<file path="config.mk">
export PLATFORM = asap7
export DESIGN_NAME = mem_bus_arbiter
export DESIGN_NICKNAME = d
export VERILOG_FILES = /design/src/rtl/bus_pkg.sv /design/src/rtl/mem_bus_arbiter_rr_arb2.sv /design/src/rtl/mem_bus_arbiter.sv
export SDC_FILE = /design/constraint.sdc
export NUM_CORES = 1
export LEC_CHECK = 0
export BUFFER_PORTS_ARGS = -buffer_cell BUFx2_ASAP7_75t_R
export CAP_MARGIN = 0
export CORE_MARGIN = 1.5
export CORE_UTILIZATION = 30
export CORNER = TC
export CTS_BUF_LIST = BUFx8_ASAP7_75t_R BUFx16f_ASAP7_75t_R
export DETAILED_ROUTE_END_ITERATION = 16
export GPL_TIMING_DRIVEN = 1
export PLACE_DENSITY = 0.83
export SYNTH_ARGS = -nofsm -noshare
export SYNTH_HDL_FRONTEND = slang
export SYNTH_SLANG_ARGS = --single-unit
</file>
<file path="constraint.sdc">
# times in ps, capacitances in fF
create_clock -name clk -period 250 [get_ports clk]
set_input_delay 12.5 -clock clk [delete_from_list [all_inputs] [get_ports clk]]
set_output_delay 12.5 -clock clk [all_outputs]
set_load 2 [all_outputs]
</file>
<file path="src/rtl/bus_pkg.sv">
// Shared bus types for the ibus/dbus to slave-port arbiter.
package bus_pkg;

  typedef enum logic {READ = 1'b0, WRITE = 1'b1} ttype_t;

  typedef enum logic [1:0] {BYTE = 2'd0, HALF = 2'd1, WORD = 2'd2} tsize_t;

  typedef enum logic [1:0] {IDLE = 2'd0, BUSY_I = 2'd1, BUSY_D = 2'd2} arb_state_t;

  typedef enum logic {M_I = 1'b0, M_D = 1'b1} master_id_t;

endpackage

</file>
<file path="src/rtl/mem_bus_arbiter_rr_arb2.sv">
// Combinational two-way round-robin pick: on a tie the master that did not
// win last time is chosen.
module rr_arb2
  import bus_pkg::*;
(
  input  logic       i_breq,
  input  logic       d_breq,
  input  master_id_t last_grant,
  output master_id_t grant,
  output logic       grant_valid
);

  always_comb begin
    grant       = M_I;
    grant_valid = i_breq | d_breq;
    if (i_breq && d_breq) begin
      grant = (last_grant == M_I) ? M_D : M_I;
    end else if (d_breq) begin
      grant = M_D;
    end
  end

endmodule

</file>
<file path="src/rtl/mem_bus_arbiter.sv">
// Two-master (ibus read-only, dbus read/write) to one-slave arbiter, one
// outstanding transfer. Optional slave watchdog: define ARB_TIMEOUT_EN.
module mem_bus_arbiter
  import bus_pkg::*;
#(
  parameter int AW      = 32,
  parameter int DW      = 32,
  parameter int TIMEOUT = 16
) (
  input  logic          clk,
  input  logic          rst_n,
  input  logic          i_breq,
  input  logic [AW-1:0] i_addr,
  output logic [DW-1:0] i_rdata,
  output logic          i_bdone,
  output logic          i_berror,
  input  logic          d_breq,
  input  ttype_t        d_ttype,
  input  tsize_t        d_tsize,
  input  logic [AW-1:0] d_addr,
  input  logic [DW-1:0] d_wdata,
  output logic [DW-1:0] d_rdata,
  output logic          d_bdone,
  output logic          d_berror,
  output logic          s_breq,
  output ttype_t        s_ttype,
  output tsize_t        s_tsize,
  output logic [AW-1:0] s_addr,
  output logic [DW-1:0] s_wdata,
  input  logic [DW-1:0] s_rdata,
  input  logic          s_bdone
);

  arb_state_t state, state_next;
  master_id_t last_grant, last_grant_next;
  master_id_t grant;
  logic       grant_valid;
  logic       done;
  logic       timeout;

  rr_arb2 u_rr_arb2 (
    .i_breq     (i_breq),
    .d_breq     (d_breq),
    .last_grant (last_grant),
    .grant      (grant),
    .grant_valid(grant_valid)
  );

`ifdef ARB_TIMEOUT_EN
  localparam int CW = $clog2(TIMEOUT + 1);
  logic [CW-1:0] wd_cnt;

  // Counts BUSY cycles without a slave response; zero whenever not waiting.
  always_ff @(posedge clk or negedge rst_n) begin
    if (!rst_n) begin
      wd_cnt <= '0;
    end else if (state == IDLE || done) begin
      wd_cnt <= '0;
    end else begin
      wd_cnt <= wd_cnt + CW'(1);
    end
  end

  // A real s_bdone in the final cycle wins over the watchdog.
  assign timeout = (state != IDLE) && !s_bdone && (wd_cnt == CW'(TIMEOUT - 1));
`else
  assign timeout = 1'b0;
`endif

  assign done = (state != IDLE) && (s_bdone || timeout);

  always_ff @(posedge clk or negedge rst_n) begin
    if (!rst_n) begin
      state      <= IDLE;
      last_grant <= M_D;
    end else begin
      state      <= state_next;
      last_grant <= last_grant_next;
    end
  end

  always_comb begin
    state_next      = state;
    last_grant_next = last_grant;
    case (state)
      IDLE: begin
        if (grant_valid) begin
          state_next = (grant == M_I) ? BUSY_I : BUSY_D;
        end
      end
      BUSY_I: begin
        if (done) begin
          state_next      = IDLE;
          last_grant_next = M_I;
        end
      end
      BUSY_D: begin
        if (done) begin
          state_next      = IDLE;
          last_grant_next = M_D;
        end
      end
      default: state_next = IDLE;
    endcase
  end

  // Slave-side mux and master-side returns; only the granted master sees activity.
  always_comb begin
    s_breq   = 1'b0;
    s_ttype  = READ;
    s_tsize  = WORD;
    s_addr   = '0;
    s_wdata  = '0;
    i_rdata  = '0;
    i_bdone  = 1'b0;
    i_berror = 1'b0;
    d_rdata  = '0;
    d_bdone  = 1'b0;
    d_berror = 1'b0;
    case (state)
      BUSY_I: begin
        s_breq   = 1'b1;
        s_addr   = i_addr;
        i_bdone  = done;
        i_berror = timeout;
        i_rdata  = s_bdone ? s_rdata : '0;
      end
      BUSY_D: begin
        s_breq   = 1'b1;
        s_ttype  = d_ttype;
        s_tsize  = d_tsize;
        s_addr   = d_addr;
        s_wdata  = d_wdata;
        d_bdone  = done;
        d_berror = timeout;
        d_rdata  = s_bdone ? s_rdata : '0;
      end
      default: ;
    endcase
  end

endmodule

</file>
**Word level (Yosys, flattened, before mapping)**

Cells that the tools add are included.

- Bits in latches: 0
- Memories kept: 0
- Bits in read-only memories: 0
- Register bits after elaboration: 3
- Output and inout bits: 136
- Logic and storage cells: 37
- RAM bits: 0
- Input port bits: 136

- Bitwise logic cells: 1
- $add $sub $neg: 0
- Div/mod/pow operators: 0
- Reductions and logical operators: 8
- Eq/ne operators: 6
- $lt $le $gt $ge: 0
- Mux-type cells: 20
- Shifts and indexed selects: 0
- Multiply operators: 0

Operator list:

| kind | count |
|---|---|
| 32-bit 2-to-1 mux | 4 |
| 32-bit one-hot mux with 2 select lines | 1 |
| 1-bit 2-to-1 mux | 9 |
| 2-bit 2-to-1 mux | 4 |
| 2-bit != test (second input constant) | 3 |
| 2-bit one-hot mux with 2 select lines | 1 |
| 2-bit nonzero test | 2 |
| 3-bit AND reduction | 1 |
| 2-bit by 1-bit == test with 1-bit output (second input constant) | 1 |
| 2-bit == test (second input constant) | 1 |
| 1-bit logical AND | 2 |
| 2-bit logical NOT | 1 |
| 2-bit by 1-bit != test with 1-bit output (second input constant) | 1 |
| 1-bit one-hot mux with 2 select lines | 1 |
| 2-bit AND reduction | 1 |
| 2-bit OR reduction | 1 |
| 1-bit bitwise OR | 1 |

**Depth between registers and ports, before layout**

Gate-level depths: netlist of run 1.

- Depth after elaboration: 5
- Depth in mapped cells: 6
- Depth with buffers taken out: 3

**Modules after synthesis**

Synthesis of run 1 repeated with hierarchy kept, for this count alone.

- Cells, all modules: 189
- Area total of the unflattened synthesis: 20.339 µm²

Modules (own cells, without submodules):

| module | area an instance (µm²) | cells an instance | sequential area each (µm²) | instances |
|---|---|---|---|---|
| mem_bus_arbiter | 20.077 | 186 | 1.137 | 1 |
| rr_arb2 | 0.262 | 3 | 0.000 | 1 |

**Worst setup path before layout of run 1**

OpenSTA, ideal clock, no wires.

- Kind: reg2out
- From: register state[0]
- To: output port s_addr[0]
- Required time: 237.5 ps
- Data arrival time: 187.9 ps
- Cell stages (with the launch flop): 6
- Path buffers: 2
- Setup slack: 49.6 ps
- Cell sequence: DFFASRHQNx1 > INVx2 > AND2x4 > BUFx6f > BUFx2 > AO22x2

- Cells in the longest elaborated chain, start to end: 2
- Elaborated cells on any way between the ends: 3
- Those cells by class: eq/ne: 2; mux: 1

RTL lines:

| item | RTL line | RTL |
|---|---|---|
| start, declared | mem_bus_arbiter.sv:34 | `arb_state_t state, state_next;` |
| start signal, assigned | mem_bus_arbiter.sv:77 | `state <= state_next;` |
| 2-bit == test / 2-bit by 1-bit == test with 1-bit output (equally long branches) | mem_bus_arbiter.sv:120 | `case (state)` |
| 32-bit one-hot mux with 2 select lines * | mem_bus_arbiter.sv:120 |  |
| end, declared | mem_bus_arbiter.sv:28 | `output logic [AW-1:0] s_addr,` |

Mark *: on every way between the ends. The rest lies on a longest branch, timed or not.

**Worst setup path in the final report of run 1**

- From: register state[1]
- To: output port d_rdata[18]

- Cells in the longest elaborated chain, start to end: 2

RTL lines:

| item | RTL line | RTL |
|---|---|---|
| 2-bit == test | mem_bus_arbiter.sv:120 |  |
| 32-bit 2-to-1 mux | mem_bus_arbiter.sv:120 |  |
| end, declared | mem_bus_arbiter.sv:22 | `output logic [DW-1:0] d_rdata,` |

No other way between the ends.

==> reports/qor.csv, run 1 <==
stage;metric;value;unit
critical_path;critical path class;flop to output pin;
power_and_ir_drop;Peak VDD IR;6.41;mV
final_layout;ratio of cells with drive above 1 in the final layout;77.9;%
power_and_ir_drop;Leak;46.3;nW
critical_path;family with the most delay on the worst path;buffers and inverters;
placement;routability cong.;0.582;
drt;Vias;3191;
sta;Worst slew margin;74.7;%
drt;TritonRoute pass-1 iters;4;
sta;Final Hold Violating Endpoints;0;
power_and_ir_drop;PwrDens;21200;mW/mm^2
sta;Period Utilization, post-route;99.2;%
power_and_ir_drop;Total Power;0.898;mW
synth;Synth top area share;36.5;%
critical_path;WP data arrival;235;ps
run;max_cap viols;0;
synth;sequential area share after synthesis;5.72;%
global_route;GRT Resource Usage Total;10.5;%
floorplanning;die width;11.1;um
critical_path;crit end category;output pin;
global_route;largest net degree at the start of global routing;38;
synth;Post-Syn Instances;185;
final_layout;# diodes;0;
placement;DP HPWL;1.01;mm
outcome;status;finished, final reports clean;
sta;setup_tns;0;ps
global_route;vias in the first global route;2962;
clocking;clock tree root driver cell;BUFx8;
floorplanning;area of the core;63.4;um^2
sta;Fin Clk Skew;0.474;ps
drt;Initial DRC Count;105;
sta;RSZ-0062 raised after global routing;true;
placement;Placed Cells;494;
drt;M3 WL;435;um
floorplanning;num rows;29;
synth;Post-Syn Area;19.9;um^2
final_layout;Synth-to-Final Area Change;114;%
drt;M2 wire length;349;um
sta;Hold WS;10.5;ps
clocking;Bufs on Longest Clock Path;2;
clocking;CTS Buf Count;3;
hold_path;Hold Path Class;primary input to async pin;
placement;# port buffers;269;
final_layout;Non-Filler Instances;510;
drt;final WL;1.18;mm
synth;Ys Warns;1;
drt;post-route ant nets;0;
synth;top cells by area, synth;AND3x1, AO22x2, AND3x2, BUFx2, DFFASRHQNx1;
floorplanning;Die Ht;11.1;um
critical_path;worst-path fanout max;10;
clocking;Sink Count;3;
floorplanning;# IOs;272;
critical_path;Setup crit start kind;flop;
clocking;H-tree Lvls;1;
final_layout;most frequent cells in the layout;BUFx2, AND3x1, AO22x2, AND3x2, BUFx3;
critical_path;Max stage delay cell, worst path;DFFASRHQNx1;
sta;Final Slew Violations;0;
floorplanning;Die ar.;124;um^2
synth;Syn Area/Cell;0.107;um^2
placement;placed cell areas;39.4;um^2
critical_path;Crit path required time;238;ps
drt;vias per cell;6.26;
final_layout;commonest non-fill, non-tap cell in the layout;BUFx2;
sta;final worst slack;2.07;ps
clocking;Reg clk slew, reported paths;9;ps
synth;synth unique cells;23;
critical_path;Critical path buffers and inverters;4;
critical_path;CP Cell Sequence;BUFx6f > INVx6 > AND2x6 > BUFx12f > AND3x2 > BUFx2;
critical_path;CP max stage delay;58;ps
sta;# setup viols final;0;
clocking;CTS tree;built;
floorplanning;Starting Density;31.3;%
drt;routed wl M4;252;um
drt;WL/cell;2.31;um
clocking;worst skew pair latency;40;ps
sta;Slew @ Worst Pin;80.9;ps
synth;dominant cell type by area after synthesis;AND3x1;
final_layout;Final nets;589;
placement;pre-CTS setup slack;19.3;ps
sta;minimum clock period;248;ps
synth;register bit total from synthesis;3;
critical_path;R2R Setup Slk;61;ps
final_layout;fin util;66.9;%
sta;Max Clock Freq;4030;MHz
drt;DRC Markers;0;
global_route;total grt overflow;0;
final_layout;design area;42.4;um^2
global_route;first-pass GRT wire length;1.64;mm
-- synthesized netlist by cell type (all sizes together) --
master       n
AND3       100
AO22        32
BUF         32
DFFASRHQN    3
INV          3
AND2         2
NOR2         2
OA21         2
AO21         1
AOI211       1
AOI22        1
NAND2        1
OA211        1
OR2          1
OR3          1
TIEHI        1
TIELO        1
-- cells by family after synthesis --
| group | share of synthesized area (%) |
|---|---|
| DFF | 5.72 |
| and+or+nand+nor | 48.9 |
| AOI/OAI and AO/OA | 27.1 |
| other | 0.440 |
| buffers and inverters | 17.8 |
-- flip-flops by register name, summed over array words and instances (netlist names) --
signal      count
state           2
last_grant      1
-- worst register-to-register path, stage by stage, from the launching register on --
cell         delay (ps)
DFFASRHQNx1          58
BUFx6f               25
BUFx3                19
BUFx3                20
OA211x2              37
OA21x2               24
-- per-layer routing --
metal	share of wire (%)	global-route usage [%]	vias up
M7	0	0	-
M6	0	0	0
M5	12	6.64	2
M4	21	9.35	118
M3	37	17.3	366
M2	30	18.9	1485
M1	-	-	1220
-- cell type report --
class / instances / area (um^2)
clock buffer: 3 / 0.525
sequential: 3 / 1.14
timing repair buffer: 292 / 23.4
fill: 361 / 21.0
tie: 5 / 0.219
tap: 58 / 1.69
clock inverter: 1 / 0.0437
multi-input combinational: 145 / 15.2
inverter: 3 / 0.219
-- power breakdown --
part	total, mW	switching, mW	leakage [nW]	internal (mW)
clock	0.0495	0.00853	0.742	0.0410
sequential	0.0311	0.00702	0.499	0.0241
combinational	0.818	0.385	45.1	0.433
total	0.898	0.401	46.3	0.498
-- timing repair --
action                                 CTS  global route
endpoints found under the hold margin    3             0
setup buffers                            4             3
gates resized for setup                 10            17
pin swaps                                0             2
hold buffers                             3             0
setup endpoints to repair              119            92
gates cloned                             2             0
-- worst paths after layout --
| kind | from | endpoint | depth (start not counted) |
|---|---|---|---|
| min in group clk | d_breq | state[0]$_DFFE_PN0P_ | 3 |
| hold reg to reg | last_grant$_DFFE_PN1P_ | last_grant$_DFFE_PN1P_ | 1 |
| setup / recovery | state[1]$_DFFE_PN0P_ | d_rdata[18] | 6 |
| max in group asynchronous | rst_n | last_grant$_DFFE_PN1P_ | 4 |
| setup reg to reg | state[1]$_DFFE_PN0P_ | state[1]$_DFFE_PN0P_ | 5 |
| hold / removal | rst_n | state[0]$_DFFE_PN0P_ | 4 |
Power figures use the tool's default switching activity.
==> run 2, diff against run 1 <==
SETUP_SLACK_MARGIN = 5.0   (was not set)
==> reports/qor.csv, run 2 (same netlist as run 1, synthesis figures left out) <==
stage;metric;value;unit;change
floorplanning;area of the core;63.4;um^2;unchanged
critical_path;worst-path fanout max;8;;-2
final_layout;Largest register FFs;2;;unchanged
floorplanning;Die ar.;124;um^2;unchanged
global_route;largest net degree at the start of global routing;38;;unchanged
global_route;vias in the first global route;3015;;+1.8%
floorplanning;Die Ht;11.1;um;unchanged
power_and_ir_drop;Total Power;1.10;mW;+22%
sta;Worst slew margin;70.8;%;-3.9 points
final_layout;Synth-to-Final Area Change;142;%;
drt;post-route ant nets;0;;unchanged
floorplanning;# IOs;272;;unchanged
final_layout;most frequent cells in the layout;BUFx2, AND3x1, BUFx6f, AO22x2, BUFx3;;
critical_path;critical path class;flop to output pin;;
power_and_ir_drop;Peak VDD IR;6.98;mV;+8.8%
drt;final WL;1.38;mm;+17%
clocking;Sink Count;3;;unchanged
sta;RSZ-0062 raised after global routing;true;;
sta;Fin Clk Skew;0.471;ps;-0.00295 ps
power_and_ir_drop;Leak;58.9;nW;+27%
final_layout;fill count;288;;-20%
final_layout;Biggest register;state;;
floorplanning;die width;11.1;um;unchanged
placement;DP HPWL;1.01;mm;unchanged
placement;pre-CTS setup slack;19.3;ps;unchanged
drt;Vias;3396;;+6.4%
placement;# port buffers;269;;unchanged
final_layout;# diodes;0;;unchanged
global_route;first-pass GRT wire length;1.68;mm;+2.3%
sta;final worst slack;1.87;ps;-0.208 ps
placement;routability cong.;0.582;;unchanged
floorplanning;num rows;29;;unchanged
critical_path;WP data arrival;236;ps;about the same
sta;Final Hold Violating Endpoints;0;;unchanged
hold_path;Hold Path Class;primary input to async pin;;
critical_path;crit end category;output pin;;
final_layout;Final nets;595;;+1.0%
sta;Final Slew Violations;0;;unchanged
sta;Slew @ Worst Pin;93.4;ps;+12.5 ps
critical_path;Setup crit start kind;flop;;
final_layout;ratio of cells with drive above 1 in the final layout;78.2;%;+0.29 points
sta;minimum clock period;248;ps;+0.208 ps
drt;TritonRoute pass-1 iters;3;;-1
drt;Initial DRC Count;109;;+3.8%
clocking;H-tree Lvls;1;;unchanged
clocking;Bufs on Longest Clock Path;2;;unchanged
sta;# setup viols final;0;;unchanged
drt;vias per cell;6.58;;+5.2%
final_layout;commonest non-fill, non-tap cell in the layout;BUFx2;;
run;max_cap viols;0;;unchanged
clocking;CTS tree;built;;
clocking;CTS Buf Count;3;;unchanged
global_route;GRT Resource Usage Total;10.7;%;+0.27 points
sta;Period Utilization, post-route;99.3;%;about the same
drt;WL/cell;2.66;um;+16%
global_route;total grt overflow;0;;unchanged
clocking;worst skew pair latency;40;ps;about the same
critical_path;Crit path required time;238;ps;about the same
clocking;clock tree root driver cell;BUFx8;;
clocking;Reg clk slew, reported paths;9;ps;about the same
outcome;status;finished, final reports clean;;
floorplanning;Starting Density;31.3;%;unchanged
sta;Max Clock Freq;4030;MHz;about the same
power_and_ir_drop;PwrDens;22700;mW/mm^2;+7.4%
critical_path;R2R Setup Slk;61;ps;about the same
drt;DRC Markers;0;;unchanged
final_layout;biggest regs;state: 2 flops, last_grant: 1 flops;;
[run 2: cell types whose count changed in the layout (fill, tap and decap cells not counted), sizes merged]
cell  before  now
BUF      295  300
AND2       2    3
[run 2: final timing paths]
path,start,to,cells after the start
setup / recovery,state[1]$_DFFE_PN0P_,d_rdata[31],6
hold / removal,rst_n,state[0]$_DFFE_PN0P_,4
setup reg to reg,state[1]$_DFFE_PN0P_,state[1]$_DFFE_PN0P_,5
hold reg to reg,last_grant$_DFFE_PN1P_,last_grant$_DFFE_PN1P_,1
max in group asynchronous,rst_n,last_grant$_DFFE_PN1P_,4
min in group clk,d_breq,state[0]$_DFFE_PN0P_,3
[run 2: stage by stage]
stage	utilization [%]	setup TNS [ps]	area [um^2]	cells	hold WS, ps
final	76.0	0	48.2	516	10.9
after global routing	76.0	-9.04	48.2	516	10.8
after CTS	67.0	0	42.5	511	10.2
after detailed placement	62.1	0	39.4	494	6.50
after global placement	62.1	0	39.4	494	6.49
after floorplan	-	0	20.0	188	-14.2
[run 2: routing by layer]
layer  track usage, %  up-vias  wire (um)
M1                  -     1233          -
M2               19.1     1623        401
M3               18.3      410        555
M4               9.45      124        285
M5               6.61        6        133
M6                  0        0          0
M7                  0        -          0
[run 2: repair_timing]
item | 4_1_cts | 5_1_grt
endpoints found under the setup margin | 119 | 122
pin swaps | 3 | 43
gates resized for setup | 23 | 122
hold buffers | 3 | 0
setup buffers | 7 | 1
hold endpoints to repair | 3 | 0
gates cloned | 3 | 4
[run 2: layout make-up]
| class | instances | area, um^2 | area share, % |
|---|---|---|---|
| tie | 5 | 0.219 | 0.454 |
| multi-input combinational | 146 | 16.8 | 34.9 |
| clock inverter | 1 | 0.0437 | 0.0908 |
| inverter | 3 | 0.219 | 0.454 |
| clock buffer | 3 | 0.525 | 1.09 |
| sequential | 3 | 1.14 | 2.36 |
| tap | 58 | 1.69 | 3.51 |
| timing repair buffer | 297 | 27.5 | 57.1 |
[run 2: critical path, stage by stage (launching register included)]
cell and delay, ps:
DFFASRHQNx1 58, BUFx6f 25, INVx6 9, AND2x6 29
BUFx6f 23, AND3x1 25, BUFx2 24
[run 2: power by group]
group / total, mW / internal [mW] / leakage (nW) / switching, mW
sequential: 0.0301 / 0.0241 / 0.499 / 0.00603
clock: 0.0495 / 0.0410 / 0.742 / 0.00852
combinational: 1.02 / 0.577 / 57.7 / 0.438
total: 1.10 / 0.642 / 58.9 / 0.453
==> run 3, diff against run 2 <==
CORE_MARGIN = 0.75   (was 1.5)
SETUP_SLACK_MARGIN = not set   (was 5.0)
SLEW_MARGIN = 20   (was not set)
==> reports/qor.csv, run 3 (same netlist as run 1, synthesis figures left out) <==
stage;metric;value;unit;change
outcome;status;finished with violations;;
outcome;failing checks;negative setup slack;;
sta;Max Clock Freq;3940;MHz;-2.3%
final_layout;ratio of cells with drive above 1 in the final layout;78.0;%;-0.19 points
sta;minimum clock period;254;ps;+5.72 ps
sta;Fin Clk Skew;0.513;ps;+0.0427 ps
sta;Slew @ Worst Pin;75.5;ps;-17.9 ps
sta;Worst slew margin;76.4;%;+5.6 points
critical_path;Setup crit start kind;flop;;
critical_path;critical path class;flop to output pin;;
drt;vias per cell;6.40;;-2.7%
sta;setup_tns;-37.2;ps;-37.2 ps
sta;RSZ-0062 raised after global routing;true;;
clocking;H-tree Lvls;1;;unchanged
global_route;total grt overflow;0;;unchanged
placement;routability cong.;0.623;;+6.9%
floorplanning;area of the core;63.4;um^2;unchanged
critical_path;CP max stage delay;79;ps;+22 ps
sta;Final Slew Violations;0;;unchanged
final_layout;Biggest register;state;;
floorplanning;die width;9.64;um;-13%
hold_path;Hold Path Class;primary input to async pin;;
drt;final WL;1.05;mm;-23%
critical_path;Critical Path Stages;4;;-2
final_layout;biggest regs;state: 2 flops, last_grant: 1 flops;;
critical_path;Reg-to-Reg Start;state[0]$_DFFE_PN0P_;;
drt;DRC Markers;0;;unchanged
critical_path;WP data arrival;241;ps;+6 ps
final_layout;Synth-to-Final Area Change;128;%;
final_layout;most frequent cells in the layout;BUFx2, AND3x1, BUFx6f, AO22x2, BUFx3;;
critical_path;worst-path fanout max;13;;+5
clocking;CTS tree;built;;
power_and_ir_drop;Total Power;1.01;mW;-7.5%
clocking;clock tree root driver cell;BUFx8;;
clocking;Reg clk slew, reported paths;9;ps;about the same
critical_path;CP Capture Point;s_addr[30];;
final_layout;design area;45.3;um^2;-6.0%
power_and_ir_drop;PwrDens;22400;mW/mm^2;-1.6%
clocking;CTS Buf Count;3;;unchanged
critical_path;RR Endpoint;state[0]$_DFFE_PN0P_;;
sta;Final Hold Violating Endpoints;0;;unchanged
floorplanning;Die Ht;9.64;um;-13%
critical_path;Crit path required time;238;ps;about the same
power_and_ir_drop;Peak VDD IR;5.79;mV;-17%
critical_path;CP Cell Sequence;AND2x6 > BUFx6f > AO22x2 > BUFx2;;
drt;WL/cell;2.06;um;-23%
sta;final worst slack;-3.85;ps;-5.72 ps
critical_path;Max stage delay cell, worst path;DFFASRHQNx1;;
final_layout;Final nets;591;;-0.67%
placement;DP HPWL;806;um;-20%
critical_path;family with the most delay on the worst path;flip-flops;;
sta;# setup viols final;25;;+25
final_layout;# diodes;0;;unchanged
final_layout;fill count;337;;+17%
drt;TritonRoute pass-1 iters;4;;+1
critical_path;R2R depth;4;;-1
clocking;worst skew pair latency;40;ps;about the same
global_route;first-pass GRT wire length;1.33;mm;-21%
drt;post-route ant nets;0;;unchanged
final_layout;Largest register FFs;2;;unchanged
floorplanning;# IOs;272;;unchanged
floorplanning;num rows;29;;unchanged
clocking;Sink Count;3;;unchanged
global_route;GRT Resource Usage Total;11.1;%;+0.38 points
power_and_ir_drop;Leak;53.3;nW;-9.5%
drt;Vias;3279;;-3.4%
global_route;vias in the first global route;3068;;+1.8%
floorplanning;Die ar.;92.9;um^2;-25%
placement;placed cell areas;39.4;um^2;about the same
sta;Period Utilization, post-route;102;%;+2.3 points
run;max_cap viols;0;;unchanged
critical_path;Critical path buffers and inverters;2;;-2
global_route;largest net degree at the start of global routing;38;;unchanged
floorplanning;Starting Density;31.3;%;unchanged
drt;Initial DRC Count;91;;-17%
final_layout;commonest non-fill, non-tap cell in the layout;BUFx2;;
clocking;Bufs on Longest Clock Path;2;;unchanged
placement;# port buffers;269;;unchanged
critical_path;crit end category;output pin;;
critical_path;beginning of the critical path;state[1]$_DFFE_PN0P_;;
critical_path;R2R Setup Slk;66;ps;+5 ps
[run 3: worst register-to-register path: cells and delay by family (launching register included)]
kind | cells | stage delay, ps
flip-flops | 1 | 63
AO/OA/AOI/OAI | 1 | 22
AND/OR/NAND/NOR | 1 | 21
buffers and inverters | 2 | 60
[run 3: worst min path at each step]
| stage | startpoint | to | slack (ps) | depth (start not counted) |
|---|---|---|---|---|
| floorplan | rst_n | last_grant$_DFFE_PN1P_ | -14 | 0 |
| finish | rst_n | state[1]$_DFFE_PN0P_ | 11 | 4 |
| CTS | rst_n | state[1]$_DFFE_PN0P_ | 10 | 4 |
| global placement | rst_n | state[0]$_DFFE_PN0P_ | 6 | 1 |
| global route | rst_n | state[1]$_DFFE_PN0P_ | 12 | 4 |
| detailed placement | rst_n | state[1]$_DFFE_PN0P_ | 7 | 1 |
[run 3: timing repair]
action | in CTS | in global routing
pin swaps | 2 | 18
hold endpoints to repair | 3 | 0
resized for setup | 14 | 96
setup buffers | 3 | 2
hold buffers | 3 | 0
gates cloned | 0 | 5
setup endpoints to repair | 124 | 117
[run 3: report_power, final]
group	leakage [nW]	internal (mW)	switching (mW)
Clock	0.742	0.0410	0.00875
Sequential	0.499	0.0241	0.0100
Combinational	52.1	0.526	0.403
Total	53.3	0.591	0.422
[run 3: through the flow]
step           instances  worst slack [ps]  hold WS (ps)  util [%]
2_1_floorplan        188              49.6         -14.2         -
3_3_place_gp         495              28.8          6.48      62.1
3_5_place_dp         495              22.8          6.75      62.1
4_1_cts              505             -3.34          10.4      64.7
5_1_grt              512             -7.90          11.6      71.4
6_report             512             -3.85          11.1      71.4
[run 3: area by class of cell]
| class | instances | area, um^2 | area share [%] |
|---|---|---|---|
| clock inverters | 1 | 0.0437 | 0.0966 |
| repair buffers | 293 | 25.8 | 57.0 |
| multi-input cells | 146 | 15.6 | 34.5 |
| inverters | 3 | 0.219 | 0.483 |
| well taps | 58 | 1.69 | 3.73 |
| clock buffers | 3 | 0.525 | 1.16 |
| flip-flops and latches | 3 | 1.14 | 2.51 |
| tie cells | 5 | 0.219 | 0.483 |
[run 3: per-layer routing]
metal | vias to the layer above | routed length (um) | track usage (%)
M7 | - | 0 | 0
M6 | 0 | 0 | 0
M5 | 0 | 115 | 6.54
M4 | 135 | 198 | 7.40
M3 | 390 | 450 | 20.7
M2 | 1529 | 290 | 20.2
M1 | 1225 | - | -
